<file path="src/rtl/dmem_arbiter_pkg.sv">
// Shared widths and FSM state encoding for the data-memory arbiter.
package dmem_arbiter_pkg;

  localparam int DEF_DATA_BUS_WIDTH    = 64;
  localparam int DEF_ADDRESS_BUS_WIDTH = 10;

  typedef enum logic [1:0] {
    ST_IDLE   = 2'd0,
    ST_ACCESS = 2'd1,
    ST_WAIT   = 2'd2
  } arbState_t;

endpackage

</file>
<file path="src/rtl/dmem_arbiter_pick.sv">
// Combinational winner select for the data-memory arbiter.
// Macro DMEM_ARB_RR_EN selects round-robin; otherwise port 0 has fixed priority.
module dmem_arb_pick (
  input  logic [1:0] i_elig,
  input  logic       i_lastGnt,
  output logic       o_valid,
  output logic       o_gnt
);

  assign o_valid = |i_elig;

`ifdef DMEM_ARB_RR_EN
  // Contention goes to whichever port did not win last time.
  always_comb begin
    o_gnt = ~i_elig[0];
    if (i_elig == 2'b11) begin
      o_gnt = ~i_lastGnt;
    end
  end
`else
  logic w_unusedLastGnt;
  assign w_unusedLastGnt = i_lastGnt;

  always_comb begin
    o_gnt = ~i_elig[0];
  end
`endif

endmodule

</file>
<file path="src/rtl/dmem_arbiter.sv">
// Serialises CPU (port 0) and host loader (port 1) accesses onto one data_ram port.
// Arbitration mode is chosen by macro DMEM_ARB_RR_EN (see dmem_arb_pick).
module dmem_arbiter
  import dmem_arbiter_pkg::*;
#(
  parameter int DATA_BUS_WIDTH    = DEF_DATA_BUS_WIDTH,
  parameter int ADDRESS_BUS_WIDTH = DEF_ADDRESS_BUS_WIDTH
) (
  input  logic                         clk,
  input  logic                         reset,
  input  logic                         req0,
  input  logic                         req1,
  input  logic                         we0,
  input  logic                         we1,
  input  logic [ADDRESS_BUS_WIDTH-1:0] addr0,
  input  logic [ADDRESS_BUS_WIDTH-1:0] addr1,
  input  logic [DATA_BUS_WIDTH-1:0]    wdata0,
  input  logic [DATA_BUS_WIDTH-1:0]    wdata1,
  output logic                         ack0,
  output logic                         ack1,
  output logic [DATA_BUS_WIDTH-1:0]    rdata0,
  output logic [DATA_BUS_WIDTH-1:0]    rdata1,
  output logic                         busy,
  output logic                         mem_cs,
  output logic                         mem_read,
  output logic                         mem_write,
  output logic [ADDRESS_BUS_WIDTH-1:0] mem_addr,
  output logic [DATA_BUS_WIDTH-1:0]    mem_wdata,
  input  logic [DATA_BUS_WIDTH-1:0]    mem_rdata
);

  arbState_t r_state;
  arbState_t w_nextState;

  logic                         r_gnt;
  logic                         r_we;
  logic [ADDRESS_BUS_WIDTH-1:0] r_addr;
  logic [DATA_BUS_WIDTH-1:0]    r_wdata;
  logic                         r_lastGnt;
  logic                         r_ack0;
  logic                         r_ack1;
  logic [DATA_BUS_WIDTH-1:0]    r_rdata0;
  logic [DATA_BUS_WIDTH-1:0]    r_rdata1;
  logic                         r_memCs;
  logic                         r_memRead;
  logic                         r_memWrite;

  logic w_elig0;
  logic w_elig1;
  logic w_pickValid;
  logic w_pickGnt;
  logic w_grant;
  logic w_finish;
  logic w_pickWe;

  // A requester still showing req during its own ack cycle is not a new request.
  assign w_elig0  = req0 & ~r_ack0;
  assign w_elig1  = req1 & ~r_ack1;
  assign w_pickWe = w_pickGnt ? we1 : we0;

  dmem_arb_pick u_pick (
    .i_elig    ({w_elig1, w_elig0}),
    .i_lastGnt (r_lastGnt),
    .o_valid   (w_pickValid),
    .o_gnt     (w_pickGnt)
  );

  always_ff @(posedge clk) begin
    if (reset) begin
      r_state <= ST_IDLE;
    end else begin
      r_state <= w_nextState;
    end
  end

  always_comb begin
    w_nextState = r_state;
    w_grant     = 1'b0;
    w_finish    = 1'b0;
    case (r_state)
      ST_IDLE: begin
        if (w_pickValid) begin
          w_nextState = ST_ACCESS;
          w_grant     = 1'b1;
        end
      end
      ST_ACCESS: w_nextState = ST_WAIT;
      ST_WAIT: begin
        w_nextState = ST_IDLE;
        w_finish    = 1'b1;
      end
      default: w_nextState = ST_IDLE;
    endcase
  end

  // Strobes are registered so they sit high for exactly the ACCESS cycle.
  always_ff @(posedge clk) begin
    if (reset) begin
      r_gnt      <= 1'b0;
      r_we       <= 1'b0;
      r_addr     <= '0;
      r_wdata    <= '0;
      r_lastGnt  <= 1'b1;
      r_ack0     <= 1'b0;
      r_ack1     <= 1'b0;
      r_rdata0   <= '0;
      r_rdata1   <= '0;
      r_memCs    <= 1'b0;
      r_memRead  <= 1'b0;
      r_memWrite <= 1'b0;
    end else begin
      r_ack0 <= 1'b0;
      r_ack1 <= 1'b0;
      if (w_grant) begin
        r_gnt      <= w_pickGnt;
        r_we       <= w_pickWe;
        r_addr     <= w_pickGnt ? addr1 : addr0;
        r_wdata    <= w_pickGnt ? wdata1 : wdata0;
        r_lastGnt  <= w_pickGnt;
        r_memCs    <= 1'b1;
        r_memRead  <= ~w_pickWe;
        r_memWrite <= w_pickWe;
      end
      if (r_state == ST_ACCESS) begin
        r_memCs    <= 1'b0;
        r_memRead  <= 1'b0;
        r_memWrite <= 1'b0;
      end
      if (w_finish) begin
        if (r_gnt) begin
          r_ack1 <= 1'b1;
          if (!r_we) r_rdata1 <= mem_rdata;
        end else begin
          r_ack0 <= 1'b1;
          if (!r_we) r_rdata0 <= mem_rdata;
        end
      end
    end
  end

  assign ack0      = r_ack0;
  assign ack1      = r_ack1;
  assign rdata0    = r_rdata0;
  assign rdata1    = r_rdata1;
  assign busy      = (r_state != ST_IDLE);
  assign mem_cs    = r_memCs;
  assign mem_read  = r_memRead;
  assign mem_write = r_memWrite;
  assign mem_addr  = r_addr;
  assign mem_wdata = r_wdata;

endmodule
</file>
<file path="config.mk">
export PLATFORM = asap7
export DESIGN_NAME = dmem_arbiter
export DESIGN_NICKNAME = d
export VERILOG_FILES = /design/src/rtl/dmem_arbiter_pkg.sv /design/src/rtl/dmem_arbiter_pick.sv /design/src/rtl/dmem_arbiter.sv
export SDC_FILE = /design/constraint.sdc
export NUM_CORES = 1
export LEC_CHECK = 0
export BUFFER_PORTS_ARGS = -buffer_cell BUFx4_ASAP7_75t_R
export CAP_MARGIN = 20
export CORE_ASPECT_RATIO = 2
export CORE_MARGIN = 1
export CORE_UTILIZATION = 51
export CORNER = WC
export DETAILED_ROUTE_END_ITERATION = 10
export PLACE_DENSITY = 0.82
export REMOVE_ABC_BUFFERS = 1
export SETUP_SLACK_MARGIN = 40.0
export SYNTH_ARGS = -nofsm -noshare
export SYNTH_HDL_FRONTEND = slang
export SYNTH_SLANG_ARGS = --single-unit
</file>
<file path="constraint.sdc">
# times in ps, capacitances in fF
create_clock -name clk -period 510 [get_ports clk]
set_input_delay 25.5 -clock clk [delete_from_list [all_inputs] [get_ports clk]]
set_output_delay 25.5 -clock clk [all_outputs]
set_load 5 [all_outputs]
</file>
==> results.json, run 1 <==
{
  "drive_gt1_frac": 0.5242,
  "hpwlAfterDp_microns": 2619,
  "yosys_warnings": 1,
  "cap_violations": 0,
  "place.gp.congestion": 0.5682,
  "ys_seq_area_frac": 0.4104,
  "gr-total-overflow": 0,
  "min_period_ps": 444.6,
  "synth_area_sq_um": 149.9,
  "m2_length_microns": 1175,
  "grt_pass1_wl_microns": 5490,
  "leakage_nw": 2950,
  "path_cells": "BUFx5, INVx1, BUFx4",
  "ys_seq_elements": 211,
  "start_util": 0.5158,
  "syn_area_per_cell_sq_um": 0.1161,
  "p_per_area_nw_per_um2": 5030,
  "io_buffers": 425,
  "syn_inst": 1291,
  "path_class": "flop to output pin",
  "io_pins": 426,
  "cts_htree_levels": 1,
  "r2r_cells": 5,
  "critPathMaxFanout": 76,
  "num_rows": 89,
  "worstPathArrival_ps": 419,
  "crit_path_start_kind": "flop",
  "cts_max_path_buffers": 3,
  "drc": 0,
  "core_area_sq_um": 290.7,
  "fp.dieArea_sq_um": 370.7,
  "worstMarginPinSlew_ps": 197.9,
  "clock_latency_ps": 112,
  "fmax_mhz": 2249,
  "finalHoldViolations": 0,
  "grt_pass1_vias": 11000,
  "status": "finished, final reports clean",
  "endpoint_kind": "output pin",
  "cts_tree": "done",
  "num_vias": 11630,
  "grt_setup_unrepaired": "false",
  "drt-initial-drc-count": 219,
  "worst_hold_slack_ps": 4.805,
  "slew_viol_final": 0,
  "track_usage": 0.1130,
  "cp_slowest_cell": "DFFHQNx3",
  "max_stage_delay_ps": 109,
  "wl_m4_microns": 540,
  "cts_resized": 0,
  "wl_m3_microns": 1758,
  "tns_ps": 0,
  "cts_made_buffers": 12,
  "die_width_microns": 14.12,
  "worst_hold_path_type": "input pin to flop",
  "grt_start_max_net_pins": 81,
  "vdd_drop_max_v": 0.002452,
  "clk_pin_slew_ps": 24,
  "via_per_inst": 6.350,
  "fin_crit_sh": 0.8718,
  "cts_sinks": 211,
  "ant_nets": 0,
  "required_ps": 485,
  "setup-violations-final": 0,
  "ys_types": 21,
  "whs_path_depth": 3,
  "firstDrtPassIters": 4,
  "die_height_microns": 26.25,
  "routed_wl_microns": 3684,
  "final_nets": 1867,
  "routedWlPerCell_microns": 2.011,
  "area_growth_pct": 31.51,
  "finalClockSkew_ps": 9.025,
  "slew_headroom": 0.3817,
  "cts_root_buf": "BUFx8",
  "antenna_cells": 0
}
[through the flow]
step	cells	total power, W	setup slack [ps]	utilization	cell area [sq um]
after floorplan	997	0.0006351	-1331	-	127.3
after detailed placement	1630	0.0007058	71.31	0.6159	179.0
after CTS	1777	0.0009889	63.95	0.6645	193.1
final	1832	0.0009916	65.39	0.6783	197.2
after global routing	1832	0.001018	45.06	0.6783	197.2
after global placement	1630	0.0007036	75.91	0.6159	179.0
[worst paths after layout]
kind	end	slack (ps)	start
max	ack0	65	ack0$_SDFF_PP0_
min	mem_wdata[3]$_SDFFE_PP0P_	5	wdata1[3]
max reg2reg	rdata0[5]$_SDFFE_PP0P_	69	r_state[0]$_SDFFE_PP0P_
min reg2reg	mem_cs$_SDFFE_PP0P_	81	mem_cs$_SDFFE_PP0P_
[cells by family after synthesis]
logic type      count (synthesis)  synth area share
compound gates                285            0.2080
buf+inv                       508            0.2133
flops                         211            0.4104
simple gates                  287            0.1683
[final cells by class]
cell class,instances,area (sq um)
flip-flops and latches,211,61.56
repair buffers,638,59.76
clock buffers,17,4.607
inverters,214,9.419
well taps,178,5.190
clock inverters,2,0.1895
multi-input cells,572,56.42
fillers,1239,93.52
[layer usage]
layer	global-route usage	share of wire	up-vias
M1	-	-	4659
M2	0.2239	0.32	5930
M3	0.2247	0.48	841
M4	0.06000	0.15	202
M5	0.04659	0.056	2
M6	0	0	0
M7	0	0	-
[cells in the mapped netlist]
cell type	count	area (sq um)
BUFx2	240	17.50
INVx1	213	9.317
DFFHQNx1	211	61.53
NAND2x1	204	17.85
OA211x2	203	23.68
AND3x1	76	6.648
AO21x1	76	6.648
BUFx3	48	4.199
AOI211x1	3	0.5249
BUFx4f	3	0.3499
OR4x1	3	0.3062
BUFx6f	2	0.2916
AND2x2	1	0.08748
AND4x1	1	0.1021
AOI21x1	1	0.1166
BUFx12f	1	0.2624
INVx2	1	0.05832
NAND2x2	1	0.1458
NOR2x1	1	0.08748
OA21x2	1	0.1021
OAI21x1	1	0.1166
[sequential cells by signal (all words and copies together) (netlist names)]
name       count
ack0           1
ack1           1
mem_addr      10
mem_cs         1
mem_read       1
mem_wdata     64
mem_write      1
r_gnt          1
r_state        2
r_we           1
rdata0        64
rdata1        64
[repair_timing]
item,4_1_cts,5_1_grt
endpoints found under the hold margin,156,73
setup buffers,0,0
hold buffers,128,55
[critical path, delay by kind of cell, from the launching register on]
family	cells	cell delay, ps
buffers and inverters	3	174
flip-flops	1	109
[where the power goes]
part	switching [W]	internal, W
sequential	0.0000190	0.000427
clock	0.000128	0.000150
combinational	0.000126	0.000140
total	0.000272	0.000716
[placed cells by master, fill, tap and decap left out]
master,n
NAND2x1,204
BUFx10,1
OA211x2,203
AO21x1,75
DFFHQNx1,210
AND3x1,76
INVx1,212
BUFx24,1
BUFx4f,2
BUFx6f,7
AOI21x1,1
OAI21x1,1
BUFx4,425
BUFx5,7
INVx6,1
BUFx8,3
BUFx2,196
INVx4,1
INVx2,1
OR4x1,3
BUFx16f,10
NAND2x2,1
AND2x2,1
DFFHQNx3,1
BUFx3,3
AOI211x1,3
AO21x2,1
INVx3,1
OA21x2,1
AND4x1,1
NOR2x1,1
Note: power is estimated with default switching activity, not from simulation.
==> inputs of run 2 (changes only) <==
--- a/config.mk
+++ b/config.mk
@@ -9,7 +9,7 @@
 export CAP_MARGIN = 20
 export CORE_ASPECT_RATIO = 2
 export CORE_MARGIN = 1
-export CORE_UTILIZATION = 51
+export CORE_UTILIZATION = 52
 export CORNER = WC
 export DETAILED_ROUTE_END_ITERATION = 10
 export PLACE_DENSITY = 0.82
@@ -17,4 +17,6 @@
 export SETUP_SLACK_MARGIN = 40.0
 export SYNTH_ARGS = -nofsm -noshare
 export SYNTH_HDL_FRONTEND = slang
+export SYNTH_HIERARCHICAL = 1
+export SYNTH_MINIMUM_KEEP_SIZE = 0
 export SYNTH_SLANG_ARGS = --single-unit
==> constraint.sdc (replaced) <==
# times in ps, capacitances in fF
create_clock -name clk -period 510 [get_ports clk]
set_input_delay 25.5 -clock clk [delete_from_list [all_inputs] [get_ports clk]]
set_output_delay 25.5 -clock clk [all_outputs]
set_load 10 [all_outputs]
==> run 2 against run 1 <==
Compared with the run above: first-iteration DRC count increased by 63%; sequential power about the same; combinational power increased by 33%; power is 13% higher; global-route usage grew 2.7 points; setup slack got worse by 26 ps; critical path type unchanged; critical endpoint is now busy.
==> results.json, run 2 <==
{
  "cts_htree_levels": 1,
  "routed_wl_microns": 4672,
  "fin_ws_ps": 39.36,
  "routedWlPerCell_microns": 2.433,
  "ant_nets": 0,
  "status": "finished, final reports clean",
  "vdd_drop_max_v": 0.002579,
  "p_per_area_nw_per_um2": 5250,
  "wl_m3_microns": 2274,
  "leakage_nw": 2926,
  "drt-initial-drc-count": 358,
  "io_buffers": 425,
  "m2_length_microns": 1504,
  "die_height_microns": 26.63,
  "yosys_warnings": 33,
  "grt_pass1_wl_microns": 6908,
  "path_cells": "BUFx2, NAND2x1, BUFx4",
  "syn_area_per_cell_sq_um": 0.1254,
  "clk_pin_slew_ps": 26,
  "start_util": 0.5297,
  "gr-total-overflow": 0,
  "clock_latency_ps": 116,
  "required_ps": 485,
  "die_width_microns": 14.32,
  "track_usage": 0.1396,
  "r2r_cells": 7,
  "place.gp.congestion": 0.5997,
  "wl_m4_microns": 668,
  "via_per_inst": 7.182,
  "critPathMaxFanout": 30,
  "grt_start_max_net_pins": 93,
  "firstDrtPassIters": 4,
  "worstMarginPinSlew_ps": 243.7,
  "num_rows": 90,
  "core_area_sq_um": 297.9,
  "final_cell_mix": "BUFx4 (424), INVx1 (348), DFFHQNx1 (207), BUFx2 (207)",
  "cts_tree": "done",
  "final_area_sq_um": 213.6,
  "total_power_w": 0.001121,
  "drive_gt1_frac": 0.4793,
  "finalClockSkew_ps": 11.59,
  "crit_path_start_kind": "flop",
  "fin_crit_sh": 0.9228,
  "cts_root_buf": "BUFx8",
  "antenna_cells": 0,
  "cap_violations": 0,
  "hpwlAfterDp_microns": 3073,
  "endpoint_kind": "output pin",
  "cts_sinks": 211,
  "dp_slack_ps": 87.79,
  "syn_inst": 1258,
  "max_stage_delay_ps": 127,
  "placedInstanceArea_sq_um": 193.6,
  "fmax_mhz": 2125,
  "worstPathArrival_ps": 445,
  "io_pins": 426,
  "area_growth_pct": 35.35,
  "drc": 0,
  "slew_viol_final": 0,
  "tns_ps": 0,
  "fp.dieArea_sq_um": 381.3,
  "cts_max_path_buffers": 3,
  "synth_area_sq_um": 157.8,
  "fillers": 1238,
  "grt_setup_unrepaired": "true",
  "grt_pass1_vias": 12800,
  "cp_slowest_cell": "DFFHQNx3",
  "worst_hold_slack_ps": 4.133,
  "setup-violations-final": 0,
  "slew_headroom": 0.2384,
  "finalHoldViolations": 0,
  "mostFrequentLayoutCell": "BUFx4",
  "num_vias": 13790,
  "path_class": "flop to output pin",
  "final_nets": 1952,
  "whs_path_depth": 3,
  "cts_made_buffers": 12,
  "min_period_ps": 470.6,
  "worst_hold_path_type": "input pin to flop"
}
==> run 2: changes by cell type in the layout (fill, tap and decap cells not counted), sizes merged, moves of 63 or more <==
cell / previous run / this run
AND5: 0 / 64
AND3: 76 / 2
OR5: 0 / 64
AOI211: 3 / 140
OA211: 203 / 140
NAND2: 205 / 76
INV: 216 / 353
AO21: 76 / 1
==> run 2: critical path: cells and delay by family, from the launching register on <==
| family | cells | cell delay [ps] |
|---|---|---|
| buffers and inverters | 2 | 152 |
| DFF | 1 | 127 |
| and+or+nand+nor | 1 | 42 |
==> run 2: cell type report <==
cell class | instances | area (sq um) | area share
clock buffer | 20 | 5.642 | 0.02642
inverter | 353 | 15.60 | 0.07305
multi-input combinational | 501 | 64.28 | 0.3010
sequential | 211 | 61.64 | 0.2886
tap | 180 | 5.249 | 0.02458
timing repair buffer | 655 | 61.15 | 0.2863
==> run 2: report_power, final <==
part | total (W) | switching (W) | internal, W | leakage [nW]
logic | 0.000356 | 0.000212 | 0.000142 | 2240
clock network | 0.000319 | 0.000135 | 0.000184 | 122
registers | 0.000445 | 0.0000175 | 0.000427 | 566
total | 0.00112 | 0.000365 | 0.000753 | 2930
==> run 2: what timing repair did <==
item	4_1_cts	5_1_grt
setup buffers	0	7
hold endpoints to repair	88	34
hold buffers	157	31
pin swaps	0	1
setup endpoints to repair	1	2
==> run 2: stage by stage <==
step | util | cells
after floorplan | - | 1065
after global placement | 0.6499 | 1705
after detailed placement | 0.6499 | 1705
after CTS | 0.7076 | 1882
after global routing | 0.7170 | 1920
final | 0.7170 | 1920
==> run 2: worst paths after layout <==
check,slack (ps),from,to
setup / recovery,39,r_state[1]$_SDFFE_PP0P_,busy
hold / removal,4,mem_rdata[36],rdata1[36]$_SDFFE_PP0P_
setup reg to reg,57,ack0$_SDFF_PP0_,mem_wdata[35]$_SDFFE_PP0P_
hold reg to reg,85,mem_wdata[53]$_SDFFE_PP0P_,mem_wdata[53]$_SDFFE_PP0P_
==> run 2: metal layers <==
| layer | GRT usage | up-vias | share of wire |
|---|---|---|---|
| M4 | 0.05722 | 226 | 0.14 |
| M7 | 0 | - | 0 |
| M5 | 0.04243 | 2 | 0.048 |
| M1 | - | 5142 | - |
| M6 | 0 | 0 | 0 |
| M2 | 0.2868 | 7152 | 0.32 |
| M3 | 0.2935 | 1267 | 0.49 |
==> inputs of run 3 (changes only) <==
--- a/config.mk
+++ b/config.mk
@@ -12,9 +12,10 @@
 export CORE_UTILIZATION = 52
 export CORNER = WC
 export DETAILED_ROUTE_END_ITERATION = 10
-export PLACE_DENSITY = 0.82
+export PLACE_DENSITY = 0.81
 export REMOVE_ABC_BUFFERS = 1
 export SETUP_SLACK_MARGIN = 40.0
+export SLEW_MARGIN = 20
 export SYNTH_ARGS = -nofsm -noshare
 export SYNTH_HDL_FRONTEND = slang
 export SYNTH_HIERARCHICAL = 1
==> constraint.sdc (replaced) <==
# times in ps, capacitances in fF
create_clock -name clk -period 510 [get_ports clk]
set_input_delay 25.5 -clock clk [delete_from_list [all_inputs] [get_ports clk]]
set_output_delay 25.5 -clock clk [all_outputs]
set_load 5 [all_outputs]
==> run 3 against run 2 <==
Compared with the run above: routed wire length decreased by 4.3%; critical endpoint unchanged; die area unchanged; sequential power hardly changed.
==> results.json, run 3 (synthesis results as in run 2) <==
{
  "clock_latency_ps": 113,
  "ant_nets": 0,
  "post-place-cells": 1694,
  "core_area_sq_um": 297.9,
  "track_usage": 0.1377,
  "fin_crit_sh": 0.8958,
  "drc": 0,
  "grt_setup_unrepaired": "false",
  "grt_pass1_vias": 12360,
  "r2r-start": "ack0$_SDFF_PP0_",
  "fin_cells": 1877,
  "fin_ws_ps": 53.14,
  "status": "finished, final reports clean",
  "p_per_area_nw_per_um2": 4833,
  "gr-usage-m3": 0.2860,
  "slew_headroom": 0.1560,
  "required_ps": 485,
  "path_class": "flop to output pin",
  "cap_violations": 0,
  "drt-initial-drc-count": 312,
  "critPathMaxFanout": 51,
  "via_per_inst": 7.123,
  "place.gp.congestion": 0.5894,
  "cts_htree_levels": 1,
  "worstMarginPinSlew_ps": 270.1,
  "post-route-util": 0.7050,
  "min_period_ps": 456.9,
  "hp-start": "mem_rdata[17]",
  "mostFrequentLayoutCell": "BUFx4",
  "cts_tree": "done",
  "globalRoutem2Util": 0.2899,
  "cts_made_buffers": 12,
  "finalHoldViolations": 0,
  "vdd_drop_max_v": 0.002182,
  "slew_viol_final": 0,
  "gr-total-overflow": 0,
  "fmax_mhz": 2189,
  "num_rows": 90,
  "antenna_cells": 0,
  "routed_wl_microns": 4470,
  "final_cell_mix": "BUFx4 (424), INVx1 (348), DFFHQNx1 (207)",
  "io_pins": 426,
  "die_height_microns": 26.63,
  "final_nets": 1909,
  "finalClockSkew_ps": 10.70,
  "io_buffers": 425,
  "top_usage_layer": "M2",
  "drive_gt1_frac": 0.4661,
  "fp.dieArea_sq_um": 381.3,
  "num_vias": 13370,
  "setup-violations-final": 0,
  "clk_pin_slew_ps": 26,
  "leakage_nw": 2877,
  "die_width_microns": 14.32,
  "worst_hold_slack_ps": 3.612,
  "cts_sinks": 211,
  "firstDrtPassIters": 4,
  "worst_hold_path_type": "input pin to flop",
  "grt_pass1_wl_microns": 6806,
  "worstPathArrival_ps": 431,
  "cts_max_path_buffers": 3,
  "postCtsSetupRepairBufs": 0,
  "endpoint_kind": "output pin",
  "area_growth_pct": 33.09,
  "routedWlPerCell_microns": 2.381,
  "grtUsagem4": 0.05477,
  "hpwlAfterDp_microns": 3008,
  "grt_start_max_net_pins": 131,
  "dp_slack_ps": 54.76,
  "start_util": 0.5297,
  "cp-startpoint": "r_state[1]$_SDFFE_PP0P_",
  "crit_path_start_kind": "flop",
  "cts_root_buf": "BUFx8"
}
run 3: repair_timing:
action	CTS	global route
hold buffers	154	7
gates cloned	0	0
setup endpoints to repair	1	24
pin swaps	0	1
hold endpoints to repair	86	7
run 3: layout make-up:
type	count	area [sq um]
clock buffers	18	4.447
clock inverters	2	0.1458
fillers	1286	87.87
inverters	353	15.62
multi-input cells	501	64.28
flip-flops and latches	211	61.64
well taps	180	5.249
repair buffers	612	58.61
run 3: final timing paths:
kind,end,slack (ps),cells after the start
max,busy,53,3
min,rdata0[17]$_SDFFE_PP0P_,4,4
max reg2reg,mem_wdata[60]$_SDFFE_PP0P_,56,7
min reg2reg,mem_wdata[54]$_SDFFE_PP0P_,84,1
run 3: per-stage QoR:
stage | setup TNS [ps] | cell area (sq um) | total power [W]
after CTS | 0 | 208.8 | 0.001011
after detailed placement | 0 | 192.8 | 0.0007242
after floorplan | -117075 | 141.3 | 0.0006145
final | 0 | 210.0 | 0.001015
after global placement | 0 | 192.8 | 0.0007224
after global routing | 0 | 210.0 | 0.001039
run 3: critical path: stages, from the launching register on:
cell and delay (ps):
DFFHQNx3 132, BUFx5 84, NAND2x1 41, BUFx4 52
run 3: per-layer routing:
| layer | vias up | wire length [microns] |
|---|---|---|
| M1 | 5056 | - |
| M5 | 2 | 205 |
| M4 | 212 | 623 |
| M2 | 6946 | 1445 |
| M7 | - | 0 |
| M3 | 1153 | 2195 |
| M6 | 0 | 0 |
run 3: where the power goes:
| part | total [W] | switching (W) | internal (W) |
|---|---|---|---|
| registers | 0.000445 | 0.0000168 | 0.000428 |
| clock network | 0.000271 | 0.000129 | 0.000142 |
| logic | 0.000299 | 0.000158 | 0.000138 |
| total | 0.00101 | 0.000304 | 0.000708 |
